### src/rtl/ultra_sonic_ranger.sv
// rtl/ultra_sonic_ranger.sv - HC-SR04-style trig/echo range controller; optional 4-sample mean via ULTRA_SONIC_AVG_EN
module ultra_sonic_ranger #(
    parameter int unsigned TRIG_CYCLES    = 500,
    parameter int unsigned PERIOD_CYCLES  = 3000000,
    parameter int unsigned TIMEOUT_CYCLES = 1500000,
    parameter int unsigned CYCLES_PER_CM  = 2900,
    parameter int unsigned DIST_W         = 12
) (
    input  logic              clk,
    input  logic              rst,
    input  logic              en,
    input  logic              echo,
    output logic              trig,
    output logic [DIST_W-1:0] distance_out,
    output logic              valid,
    output logic              timeout,
    output logic              busy
);

    typedef enum logic [2:0] {
        S_IDLE,
        S_TRIG,
        S_WAIT_RISE,
        S_MEASURE,
        S_REPORT,
        S_HOLDOFF
    } state_t;

    localparam logic [DIST_W-1:0] CM_MAX = {DIST_W{1'b1}} - DIST_W'(1);

    state_t            r_state;
    state_t            w_state_next;

    logic              r_echo_s1;
    logic              r_echo_s2;
    logic              r_echo_d;
    logic              r_rise;
    logic              r_fall;

    logic [31:0]       r_period;
    logic [31:0]       r_cnt;
    logic [31:0]       r_presc;
    logic [DIST_W-1:0] r_cm;
    logic [DIST_W-1:0] r_dist;
    logic              r_to;

    logic              w_report_ok;
    logic              w_report_to;
    logic [DIST_W-1:0] w_sample;

    // Echo synchroniser followed by registered edge pulses (sync value vs. its 1-cycle delay)
    always_ff @(posedge clk) begin
        if (!rst) begin
            r_echo_s1 <= 1'b0;
            r_echo_s2 <= 1'b0;
            r_echo_d  <= 1'b0;
            r_rise    <= 1'b0;
            r_fall    <= 1'b0;
        end else begin
            r_echo_s1 <= echo;
            r_echo_s2 <= r_echo_s1;
            r_echo_d  <= r_echo_s2;
            r_rise    <= r_echo_s2 & ~r_echo_d;
            r_fall    <= ~r_echo_s2 & r_echo_d;
        end
    end

    // FSM state register
    always_ff @(posedge clk) begin
        if (!rst) begin
            r_state <= S_IDLE;
        end else begin
            r_state <= w_state_next;
        end
    end

    // Next-state logic; edge pulses are only looked at in the states that care about them
    always_comb begin
        w_state_next = r_state;
        w_report_ok  = 1'b0;
        w_report_to  = 1'b0;
        case (r_state)
            S_IDLE: begin
                if (en) w_state_next = S_TRIG;
            end
            S_TRIG: begin
                if (r_period == TRIG_CYCLES - 1) w_state_next = S_WAIT_RISE;
            end
            S_WAIT_RISE: begin
                if (r_rise) begin
                    w_state_next = S_MEASURE;
                end else if (r_cnt == TIMEOUT_CYCLES - 1) begin
                    w_state_next = S_REPORT;
                    w_report_to  = 1'b1;
                end
            end
            S_MEASURE: begin
                if (r_fall) begin
                    w_state_next = S_REPORT;
                    w_report_ok  = 1'b1;
                end else if (r_cnt == TIMEOUT_CYCLES - 1) begin
                    w_state_next = S_REPORT;
                    w_report_to  = 1'b1;
                end
            end
            S_REPORT: begin
                w_state_next = S_HOLDOFF;
            end
            S_HOLDOFF: begin
                // >= rather than == so an over-long measurement can never strand the FSM here
                if (r_period >= PERIOD_CYCLES - 1) w_state_next = en ? S_TRIG : S_IDLE;
            end
            default: begin
                w_state_next = S_IDLE;
            end
        endcase
    end

    assign trig         = (r_state == S_TRIG);
    assign valid        = (r_state == S_REPORT);
    assign timeout      = (r_state == S_REPORT) && r_to;
    assign busy         = (r_state != S_IDLE);
    assign distance_out = r_dist;

    // Period, wait/echo-width timer, per-cm prescaler and the reported distance register
    always_ff @(posedge clk) begin
        if (!rst) begin
            r_period <= 32'd0;
            r_cnt    <= 32'd0;
            r_presc  <= 32'd0;
            r_cm     <= '0;
            r_dist   <= '0;
            r_to     <= 1'b0;
        end else begin
            if ((w_state_next == S_TRIG) && (r_state != S_TRIG)) begin
                r_period <= 32'd0;
            end else if (r_state != S_IDLE) begin
                r_period <= r_period + 32'd1;
            end

            if (w_state_next != r_state) begin
                r_cnt <= 32'd0;
            end else if ((r_state == S_WAIT_RISE) || (r_state == S_MEASURE)) begin
                r_cnt <= r_cnt + 32'd1;
            end

            if ((w_state_next == S_MEASURE) && (r_state != S_MEASURE)) begin
                r_presc <= 32'd0;
                r_cm    <= '0;
            end else if (r_state == S_MEASURE) begin
                if (r_presc == CYCLES_PER_CM - 1) begin
                    r_presc <= 32'd0;
                    if (r_cm != CM_MAX) r_cm <= r_cm + DIST_W'(1);
                end else begin
                    r_presc <= r_presc + 32'd1;
                end
            end

            // distance_out changes on the same edge that enters REPORT, so it is fresh while valid is high
            if (w_report_ok) begin
                r_dist <= w_sample;
                r_to   <= 1'b0;
            end else if (w_report_to) begin
                r_dist <= '1;
                r_to   <= 1'b1;
            end
        end
    end

`ifdef ULTRA_SONIC_AVG_EN
    logic [DIST_W-1:0] r_h0;
    logic [DIST_W-1:0] r_h1;
    logic [DIST_W-1:0] r_h2;
    logic              r_h_valid;
    logic [DIST_W+1:0] w_sum;

    // Window is the new sample plus the three previous good ones; before any history, 4x the first sample
    always_comb begin
        w_sum = {r_cm, 2'b00};
        if (r_h_valid) begin
            w_sum = {2'b00, r_cm} + {2'b00, r_h0} + {2'b00, r_h1} + {2'b00, r_h2};
        end
    end

    assign w_sample = DIST_W'(w_sum >> 2);

    // History shift on good samples only; the first sample fills every slot
    always_ff @(posedge clk) begin
        if (!rst) begin
            r_h0      <= '0;
            r_h1      <= '0;
            r_h2      <= '0;
            r_h_valid <= 1'b0;
        end else if (w_report_ok) begin
            r_h_valid <= 1'b1;
            if (!r_h_valid) begin
                r_h0 <= r_cm;
                r_h1 <= r_cm;
                r_h2 <= r_cm;
            end else begin
                r_h0 <= r_cm;
                r_h1 <= r_h0;
                r_h2 <= r_h1;
            end
        end
    end
`else
    assign w_sample = r_cm;
`endif

endmodule

### config.mk
export PLATFORM = asap7
export DESIGN_NAME = ultra_sonic_ranger
export DESIGN_NICKNAME = d
export VERILOG_FILES = /design/src/rtl/ultra_sonic_ranger.sv
export SDC_FILE = /design/constraint.sdc
export NUM_CORES = 1
export LEC_CHECK = 0
export BUFFER_PORTS_ARGS = -buffer_cell BUFx2_ASAP7_75t_R
export CORE_MARGIN = 1.5
export CORE_UTILIZATION = 45
export CORNER = BC
export DETAILED_ROUTE_END_ITERATION = 8
export GPL_ROUTABILITY_DRIVEN = 0
export PLACE_DENSITY = 0.6
export SLEW_MARGIN = 25
export SYNTH_ARGS = -nofsm -noshare
export SYNTH_HDL_FRONTEND = slang
export SYNTH_SLANG_ARGS = --single-unit
### constraint.sdc
# times in ps, capacitances in fF
create_clock -name clk -period 700 [get_ports clk]
set_clock_uncertainty 15 [all_clocks]
set_input_delay 210 -clock clk [delete_from_list [all_inputs] [get_ports clk]]
set_output_delay 210 -clock clk [all_outputs]
set_load 2 [all_outputs]
### asap7_excerpts/config.mk
# Excerpt of asap7/config.mk
# The design's config.mk overrides what is set with ?=.
export DONT_USE_CELLS          = *x1p*_ASAP7* *xp*_ASAP7*
export DONT_USE_CELLS          += SDF* ICG*
export MIN_ROUTING_LAYER       ?= M2
export MIN_CLK_ROUTING_LAYER   ?= M4
export MAX_ROUTING_LAYER       ?= M7
### asap7_excerpts/tech.lef
# Excerpt of asap7/lef/asap7_tech_1x_201209.lef
LAYER M2
  TYPE ROUTING ;
  DIRECTION HORIZONTAL ;
  WIDTH 0.018 ;
  PITCH 0.045 0.036 ;
END M2
LAYER M3
  TYPE ROUTING ;
  DIRECTION VERTICAL ;
  PITCH 0.036 ;
  WIDTH 0.018 ;
END M3
LAYER M4
  TYPE ROUTING ;
  DIRECTION HORIZONTAL ;
  PITCH 0.048 ;
  WIDTH 0.024 ;
END M4
LAYER M5
  TYPE ROUTING ;
  DIRECTION VERTICAL ;
  PITCH 0.048 ;
  WIDTH 0.024 ;
END M5
LAYER M6
  TYPE ROUTING ;
  DIRECTION HORIZONTAL ;
  PITCH 0.064 ;
  WIDTH 0.032 ;
END M6
LAYER M7
  TYPE ROUTING ;
  DIRECTION VERTICAL ;
  PITCH 0.064 ;
  WIDTH 0.032 ;
  TYPE ROUTING ;
  DIRECTION VERTICAL ;
END M7
# Excerpt of asap7/lef/asap7sc7p5t_28_R_1x_220121a.lef
SITE asap7sc7p5t
  CLASS CORE ;
  SIZE 0.054 BY 0.270 ;
END asap7sc7p5t
### asap7_excerpts/setRC.tcl
# Excerpt of asap7/setRC.tcl
# kohm/um and fF/um, for estimates until the routed wires are extracted.
set_layer_rc -layer M2 -resistance 4.62311E-02 -capacitance 1.84542E-01
set_layer_rc -layer M3 -resistance 3.63251E-02 -capacitance 1.53955E-01
set_layer_rc -layer M4 -resistance 2.03083E-02 -capacitance 1.89434E-01
set_layer_rc -layer M5 -resistance 1.93005E-02 -capacitance 1.71593E-01
set_layer_rc -layer M6 -resistance 1.18619E-02 -capacitance 1.76146E-01
set_layer_rc -layer M7 -resistance 1.25311E-02 -capacitance 1.47030E-01
set_wire_rc -signal -resistance 3.23151E-02 -capacitance 1.73323E-01
set_wire_rc -clock -resistance 5.13971E-02 -capacitance 1.44549E-01
### asap7_excerpts/cells.lib
/* Excerpt of the cell library that the flow read, with its values unchanged. It holds, for a
   selection of cell families, the type with the most total area after synthesis. Some cells of the
   worst setup path after synthesis are included. Delay tables are given for some arcs of that path,
   cut to the rows and columns near its slews and loads. Of an arc's conditions, only those that set
   its delay on the path are kept. Further tables are examples, with their first few index points
   only. Units and nominal conditions, the same in each file, are given once. Other cells,
   attributes and tables are omitted. */
/* asap7/lib/NLDM/asap7sc7p5t_AO_RVT_FF_nldm_211120.lib.gz */
library (asap7sc7p5t_AO_RVT_FF_nldm_211120) {
  delay_model : table_lookup;
  capacitive_load_unit (1,ff);
  leakage_power_unit : "1pW";
  time_unit : "1ps";
  voltage_unit : "1V";
  nom_temperature : 0;
  nom_voltage : 0.77;
  operating_conditions (PVT_0P77V_0C) {
    process : 1;
    temperature : 0;
    voltage : 0.77;
  }
  lu_table_template (delay_template_7x7_x1) {
    variable_1 : input_net_transition;
    variable_2 : total_output_net_capacitance;
  }
  cell (AO32x1_ASAP7_75t_R) {
    area : 0.11664;
    pin (Y) {
      direction : output;
      function : "(A1 * A2 * A3) + (B1 * B2)";
      timing () {
        related_pin : "B1";
        timing_sense : positive_unate;
        timing_type : combinational;
        when : "(A1 * A2 * !A3 * B2)";
        cell_fall (delay_template_7x7_x1) {
          index_1 ("5, 10");
          index_2 ("1.44, 2.88");
          values ( \
            "22.8672, 26.9813", \
            "24.1981, 28.2935" \
          );
        }
      }
    }
    pin (A1) {
      direction : input;
      capacitance : 0.555933;
    }
    pin (A2) {
      direction : input;
      capacitance : 0.469737;
    }
    pin (A3) {
      direction : input;
      capacitance : 0.517448;
    }
    pin (B1) {
      direction : input;
      capacitance : 0.485909;
    }
    pin (B2) {
      direction : input;
      capacitance : 0.443089;
    }
  }
}
/* asap7/lib/NLDM/asap7sc7p5t_INVBUF_RVT_FF_nldm_220122.lib.gz */
library (asap7sc7p5t_INVBUF_RVT_FF_nldm_211120) {
  lu_table_template (delay_template_7x7_x1) {
    variable_1 : input_net_transition;
    variable_2 : total_output_net_capacitance;
  }
  cell (BUFx2_ASAP7_75t_R) {
    area : 0.0729;
    pin (Y) {
      direction : output;
      function : "A";
      timing () {
        related_pin : "A";
        timing_sense : positive_unate;
        timing_type : combinational;
        cell_rise (delay_template_7x7_x1) {
          index_1 ("10, 20");
          index_2 ("2.88, 5.76, 11.52");
          values ( \
            "16.6819, 20.7855, 28.5441", \
            "19.4002, 23.4934, 31.2509" \
          );
        }
      }
    }
    pin (A) {
      direction : input;
      capacitance : 0.577042;
    }
  }
}
/* asap7/lib/NLDM/asap7sc7p5t_OA_RVT_FF_nldm_211120.lib.gz */
library (asap7sc7p5t_OA_RVT_FF_nldm_211120) {
  lu_table_template (delay_template_7x7_x1) {
    variable_1 : input_net_transition;
    variable_2 : total_output_net_capacitance;
  }
  cell (OA21x2_ASAP7_75t_R) {
    area : 0.10206;
    pin (Y) {
      direction : output;
      function : "(A1 * B) + (A2 * B)";
      timing () {
        related_pin : "B";
        timing_sense : positive_unate;
        timing_type : combinational;
        when : "(A1 * !A2)";
        cell_rise (delay_template_7x7_x1) {
          index_1 ("10, 20");
          index_2 ("1.44, 2.88");
          values ( \
            "17.1387, 19.688", \
            "18.9316, 21.4773" \
          );
        }
      }
    }
    pin (A1) {
      direction : input;
      capacitance : 0.618357;
    }
    pin (A2) {
      direction : input;
      capacitance : 0.64849;
    }
    pin (B) {
      direction : input;
      capacitance : 0.636321;
    }
  }
}
/* asap7/lib/NLDM/asap7sc7p5t_SIMPLE_RVT_FF_nldm_211120.lib.gz */
library (asap7sc7p5t_SIMPLE_RVT_FF_nldm_250407) {
  lu_table_template (delay_template_7x7) {
    variable_1 : input_net_transition;
    variable_2 : total_output_net_capacitance;
  }
  cell (AND4x1_ASAP7_75t_R) {
    area : 0.10206;
    cell_leakage_power : 60.849;
    leakage_power () {
      value : 60.849;
    }
    pin (Y) {
      direction : output;
      function : "(A * B * C * D)";
    }
    pin (A) {
      direction : input;
      capacitance : 0.65759;
    }
    pin (B) {
      direction : input;
      capacitance : 0.613859;
    }
    pin (C) {
      direction : input;
      capacitance : 0.612111;
    }
    pin (D) {
      direction : input;
      capacitance : 0.630056;
    }
  }
  cell (AND5x1_ASAP7_75t_R) {
    area : 0.11664;
    pin (Y) {
      direction : output;
      function : "(A * B * C * D * E)";
      timing () {
        related_pin : "A";
        timing_sense : positive_unate;
        timing_type : combinational;
        cell_rise (delay_template_7x7) {
          index_1 ("10, 20, 40");
          index_2 ("5.76, 11.52");
          values ( \
            "39.8409, 55.7626", \
            "42.3615, 58.2987", \
            "46.6316, 62.6199" \
          );
        }
      }
    }
    pin (A) {
      direction : input;
      capacitance : 0.565781;
    }
    pin (B) {
      direction : input;
      capacitance : 0.521039;
    }
    pin (C) {
      direction : input;
      capacitance : 0.519626;
    }
    pin (D) {
      direction : input;
      capacitance : 0.519304;
    }
    pin (E) {
      direction : input;
      capacitance : 0.560405;
    }
  }
  cell (MAJx2_ASAP7_75t_R) {
    area : 0.13122;
    pin (Y) {
      direction : output;
      function : "(A * B) + (A * C) + (B * C)";
      timing () {
        related_pin : "C";
        timing_sense : positive_unate;
        timing_type : combinational;
        when : "(A * !B)";
        cell_fall (delay_template_7x7) {
          index_1 ("5, 10, 20");
          index_2 ("1.44, 2.88, 5.76");
          values ( \
            "19.3571, 21.8952, 26.0775", \
            "20.5562, 23.0896, 27.2869", \
            "22.8966, 25.4292, 29.6303" \
          );
        }
      }
    }
    pin (A) {
      direction : input;
      capacitance : 0.660089;
    }
    pin (B) {
      direction : input;
      capacitance : 1.2507;
    }
    pin (C) {
      direction : input;
      capacitance : 1.07706;
    }
  }
  cell (NAND2x1_ASAP7_75t_R) {
    area : 0.08748;
    pin (Y) {
      direction : output;
      function : "(!A) + (!B)";
      timing () {
        related_pin : "B";
        timing_sense : negative_unate;
        timing_type : combinational;
        cell_rise (delay_template_7x7) {
          index_1 ("10, 20");
          index_2 ("0.72, 1.44");
          values ( \
            "7.80387, 9.91639", \
            "10.0462, 12.84" \
          );
        }
      }
    }
    pin (A) {
      direction : input;
      capacitance : 1.07898;
    }
    pin (B) {
      direction : input;
      capacitance : 1.08055;
    }
  }
  cell (OR3x1_ASAP7_75t_R) {
    area : 0.08748;
    cell_leakage_power : 72.8067;
    leakage_power () {
      value : 72.8067;
    }
    pin (Y) {
      direction : output;
      function : "(A) + (B) + (C)";
    }
    pin (A) {
      direction : input;
      capacitance : 0.653695;
    }
    pin (B) {
      direction : input;
      capacitance : 0.613187;
    }
    pin (C) {
      direction : input;
      capacitance : 0.646268;
    }
  }
}
/* asap7/lib/NLDM/asap7sc7p5t_SEQ_RVT_FF_nldm_220123.lib */
library (asap7sc7p5t_SEQ_RVT_FF_nldm_220123) {
  power_lut_template (passive_power_template_7x1) {
    variable_1 : input_transition_time;
  }
  cell (DFFHQNx1_ASAP7_75t_R) {
    area : 0.2916;
    leakage_power () {
      value : 150.698;
    }
    pin (QN) {
      direction : output;
      function : "IQN";
    }
    pin (CLK) {
      direction : input;
      capacitance : 0.52201;
      internal_power () {
        when : "(!D * !QN)";
        fall_power (passive_power_template_7x1) {
          index_1 ("5, 10, 20");
          values ( \
            "0.729938, 0.724046, 0.718802" \
          );
        }
      }
    }
    pin (D) {
      direction : input;
      capacitance : 0.62135;
    }
    ff (IQN,IQNN) {
      clocked_on : "CLK";
      next_state : "!D";
    }
  }
}
# Use of the excerpt's cells after synthesis
# synth_cell_usage
lib_cell	n	area_um2
DFFHQNx1	129	37.616
AND4x1	67	6.838
OR3x1	71	6.211
NAND2x1	55	4.811
BUFx2	38	2.770
AND5x1	22	2.566
OA21x2	11	1.123
MAJx2	1	0.131
AO32x1	1	0.117
other types (21)	323	33.272
total	718	95.455

# Cell delays on the worst setup path before layout
# No wires, ideal clock.
# synth_path_start
path_type	input-to-reg
port_arrival_ps	210.0
# synth_arcs
lib_cell	pins	edge_in_out	input_transition_ps	load_cap_fF	cell_delay_ps	out_arrival_ps
MAJx2	C->Y	fall->fall	0.0	1.57	18.4	228.4
AO32x1	B1->Y	fall->fall	9.2	1.65	24.6	253.0
NAND2x1	B->Y	fall->rise	13.1	0.64	8.2	261.2
OA21x2	B->Y	rise->rise	13.0	2.86	20.2	281.4
BUFx2	A->Y	rise->rise	12.9	5.64	21.4	302.8
AND5x1	A->Y	rise->rise	19.7	0.62	28.1	330.8
# synth_capture
arrival_ps	330.8
t_required_ps	670.1
setup_slack_ps	339.2

==> impl_results.md <==
* PD cells at 6270 mW/mm²
* Final Slew Violations at 0
* Critical Path Sink: valid
* Asr flop ratio synth at 0%
* Number of hold violations in the final report at 0
* Fin crit share at 63.4%
* Synth area leaders: DFFHQNx1, AND4x1, OR3x1, XOR2x2, NAND2x1
* Worst min-delay path class: reg -> reg
* Minimum clock period at 444 ps
* Setup Viol. Count Final at 0
* GRT Total Usage at 6.84%
* Die Ht at 17.6 µm
* CTS sink cnt at 129
* Worst vdd ir at roughly 0.0022 V
* Busiest layer in global routing: M2
* Critical path, cell by cell: INVx1, OR3x1, INVx1, BUFx2
* Data required, critical path at 475 ps
* Drt drc at 0
* Kind of critical path: reg -> out
* Share of layout cells above drive strength 1 at 24.2%
* Nets at 718
* Skew-Pair Late Insertion Delay at 64 ps
* M4 routed WL at 104 µm
* Max-cap violations at 0
* Leak at 65.1 nW
* Quantity of gates resized following cts at 0
* WL M2 at 764 µm
* CTS root buffer: BUFx4
* Mapped Avg Cell Area at 0.133 µm²
* Iter 0 DRT Violations at 147
* WL final at 1.71 mm
* Clk slew on worst S/H paths at approximately 11 ps
* Number of buffers created by CTS at 17
* DP Area at 96.8 µm²
* Worst Tran Pin Value at 170 ps
* Synthesis-to-finish area growth at 7.81%
* Post-synthesis sequential area ratio at just under 40%
* Fmax achieved at ~2300 MHz
* Antenna Cells at 0
* Ys flop type: DFFHQNx1
* Register bit total from synthesis at 129
* R2r endpoint: r_period[8]
* Largest stage delay, worst path at roughly 72 ps
* M3 usage at about an eighth
* Via count at 6491
* Worst relative slew slack at 46.9%
* Vias in the first global route at ~6000
* Setup bufs post-CTS at 0
* Pre-Repair DR Iteration Count at 4
* Global-route wire length before repair at 2.79 mm
* Detail Route Antenna Nets at 0
* Distinct cells, synth at 30
* Crit end category: output pin
* Hold-critical path depth at 1
* Routing usage on M2 at approximately 17%
* Largest net degree at the start of global routing at 52
* Port bufs at 19
* DR WL M3 at 810 µm
* Placed wire-length estimate at 1.18 mm
* Die width at about 18 µm
* Gr ovfl total at 0
* Post-Layout Inst Area at 103 µm²
* Status: completed
* R2r setup slk at approximately 330 ps
* Worst Path Arrival at 219 ps
* Setup TNS at 0 ps
* Drt wl/cell at between 2 and 2.5 µm
* Cell mode on critical path: INVx1
* Critical Path Start: r_state[1]
* RSZ-0062 raised after global routing: no
* Crit start category: flip-flop
* Maximum clock path buffer count at 2
* TritonCTS clock tree: done
* Worst R2R Start: r_state[2]
* Max stage delay cell, worst path: DFFHQNx1
* Initial Util at 45.9%
* Synth Warn # at 1
* Syn Nets at about 720
* R2R depth at 6
* H-tree level count at 4
* Area leader, netlist: DFFHQNx1
* M4 GRT Util at under 10%
* DR vias/cell at between 7 and 8
* Mapped Cells at 718
* Ports at 20
* Top-area cell type share of the netlist area at about two fifths
* FP Rows at 53
* Die area at 308 µm²
* Synthesized cell area at between 90 and 100 µm²
* Critical Path Fanout Max at 16
* CTS hold repair buffers at 0
* Core Area at 208 µm²
## logic make-up after synthesis
kind of cell	Yosys count	synth area share (%)
fa+ha+maj	1	0.137
xor+xnor	47	7.90
flops	129	39.4
simple gates	386	38.9
buf+inv	88	5.39
compound gates	67	8.22
## flip-flops by register name, indices dropped and copies added, names as in the netlist
| signal | count |
|---|---|
| r_cnt | 32 |
| r_period | 32 |
| r_presc | 32 |
| distance_out | 12 |
| r_cm | 12 |
| r_state | 3 |
| r_echo_d | 1 |
| r_echo_s1 | 1 |
| r_echo_s2 | 1 |
| r_fall | 1 |
| r_rise | 1 |
| r_to | 1 |
## synthesized netlist by cell type (2+ instances only)
library cell  instances
OR3x1                71
NOR2x1               11
OAI21x1              27
AND5x1               22
OR5x1                21
AOI21x1               4
AND2x2               21
NOR3x1                4
AND2x4                3
OA211x2              14
NAND3x1               2
NAND2x1              55
INVx1                45
AND3x1               45
BUFx2                38
DFFHQNx1            129
OR2x2                25
BUFx3                 4
AO21x1                5
OR4x1                38
AND4x1               67
XOR2x2               34
AOI211x1              4
XNOR2x2              13
OA21x2               11
## report_power, final
group	total, mW	internal [mW]	switching [mW]
sequential	0.281	0.279	0.00142
clock	0.350	0.226	0.124
combinational	0.0146	0.00397	0.0106
total	0.645	0.509	0.136
## final cells by class
cell class              instances  area (µm²)
multi-input cells             501        52.7
repair buffers                 19        1.39
flip-flops and latches        129        37.6
well taps                     106        3.09
clock inverters                 7       0.642
fillers                      1007         105
inverters                      46        2.03
clock buffers                  25        5.45
## stage by stage
step	worst slack [ps]	power, mW	utilization (%)	hold WS (ps)	cells
5_1_grt	244	0.658	49.5	23.3	833
4_1_cts	255	0.649	49.5	21.2	833
6_report	256	0.645	49.5	21.6	833
3_5_place_dp	221	0.304	46.6	21.3	801
3_3_place_gp	226	0.304	46.6	21.4	801
2_1_floorplan	339	0.304	-	17.8	718
## worst min-delay path by stage
stage / start / end / slack [ps]
2_1_floorplan: r_echo_s1 / r_echo_s2 / 18
4_1_cts: r_echo_s1 / r_echo_s2 / 21
3_3_place_gp: r_echo_d / r_rise / 21
5_1_grt: r_echo_d / r_rise / 23
3_5_place_dp: r_echo_s1 / r_echo_s2 / 21
6_report: r_echo_d / r_rise / 22
## cells in the final DEF, fill, tap and decap left out, types with 3 or more instances in the layout
cell        n
OAI21x1    27
NAND2x1    55
AOI21x1     4
NOR3x1      4
AND2x4      3
INVx3       3
OR2x2      25
NOR2x1     11
AND3x1     45
INVx5       3
AND4x1     67
AOI211x1    4
AND5x1     22
INVx1      45
XOR2x2     34
AO21x1      5
OR5x1      21
BUFx2      20
BUFx24      3
DFFHQNx1  129
AND2x2     21
OR3x1      71
BUFx10     16
OA211x2    14
OA21x2     11
XNOR2x2    13
OR4x1      38
## worst max-delay path, delay by kind of cell (launching register included)
kind | cells | cell delay [ps]
DFF | 1 | 72
buffers and inverters | 3 | 54
and+or+nand+nor | 1 | 30
## per-layer routing
layer / vias to the layer above / part of all wire (%)
M7: - / 0
M6: 0 / 0
M5: 0 / 1.5
M4: 22 / 6.1
M3: 261 / 48
M2: 3588 / 45
M1: 2620 / -
No activity file was read; power rests on OpenSTA's default activity.
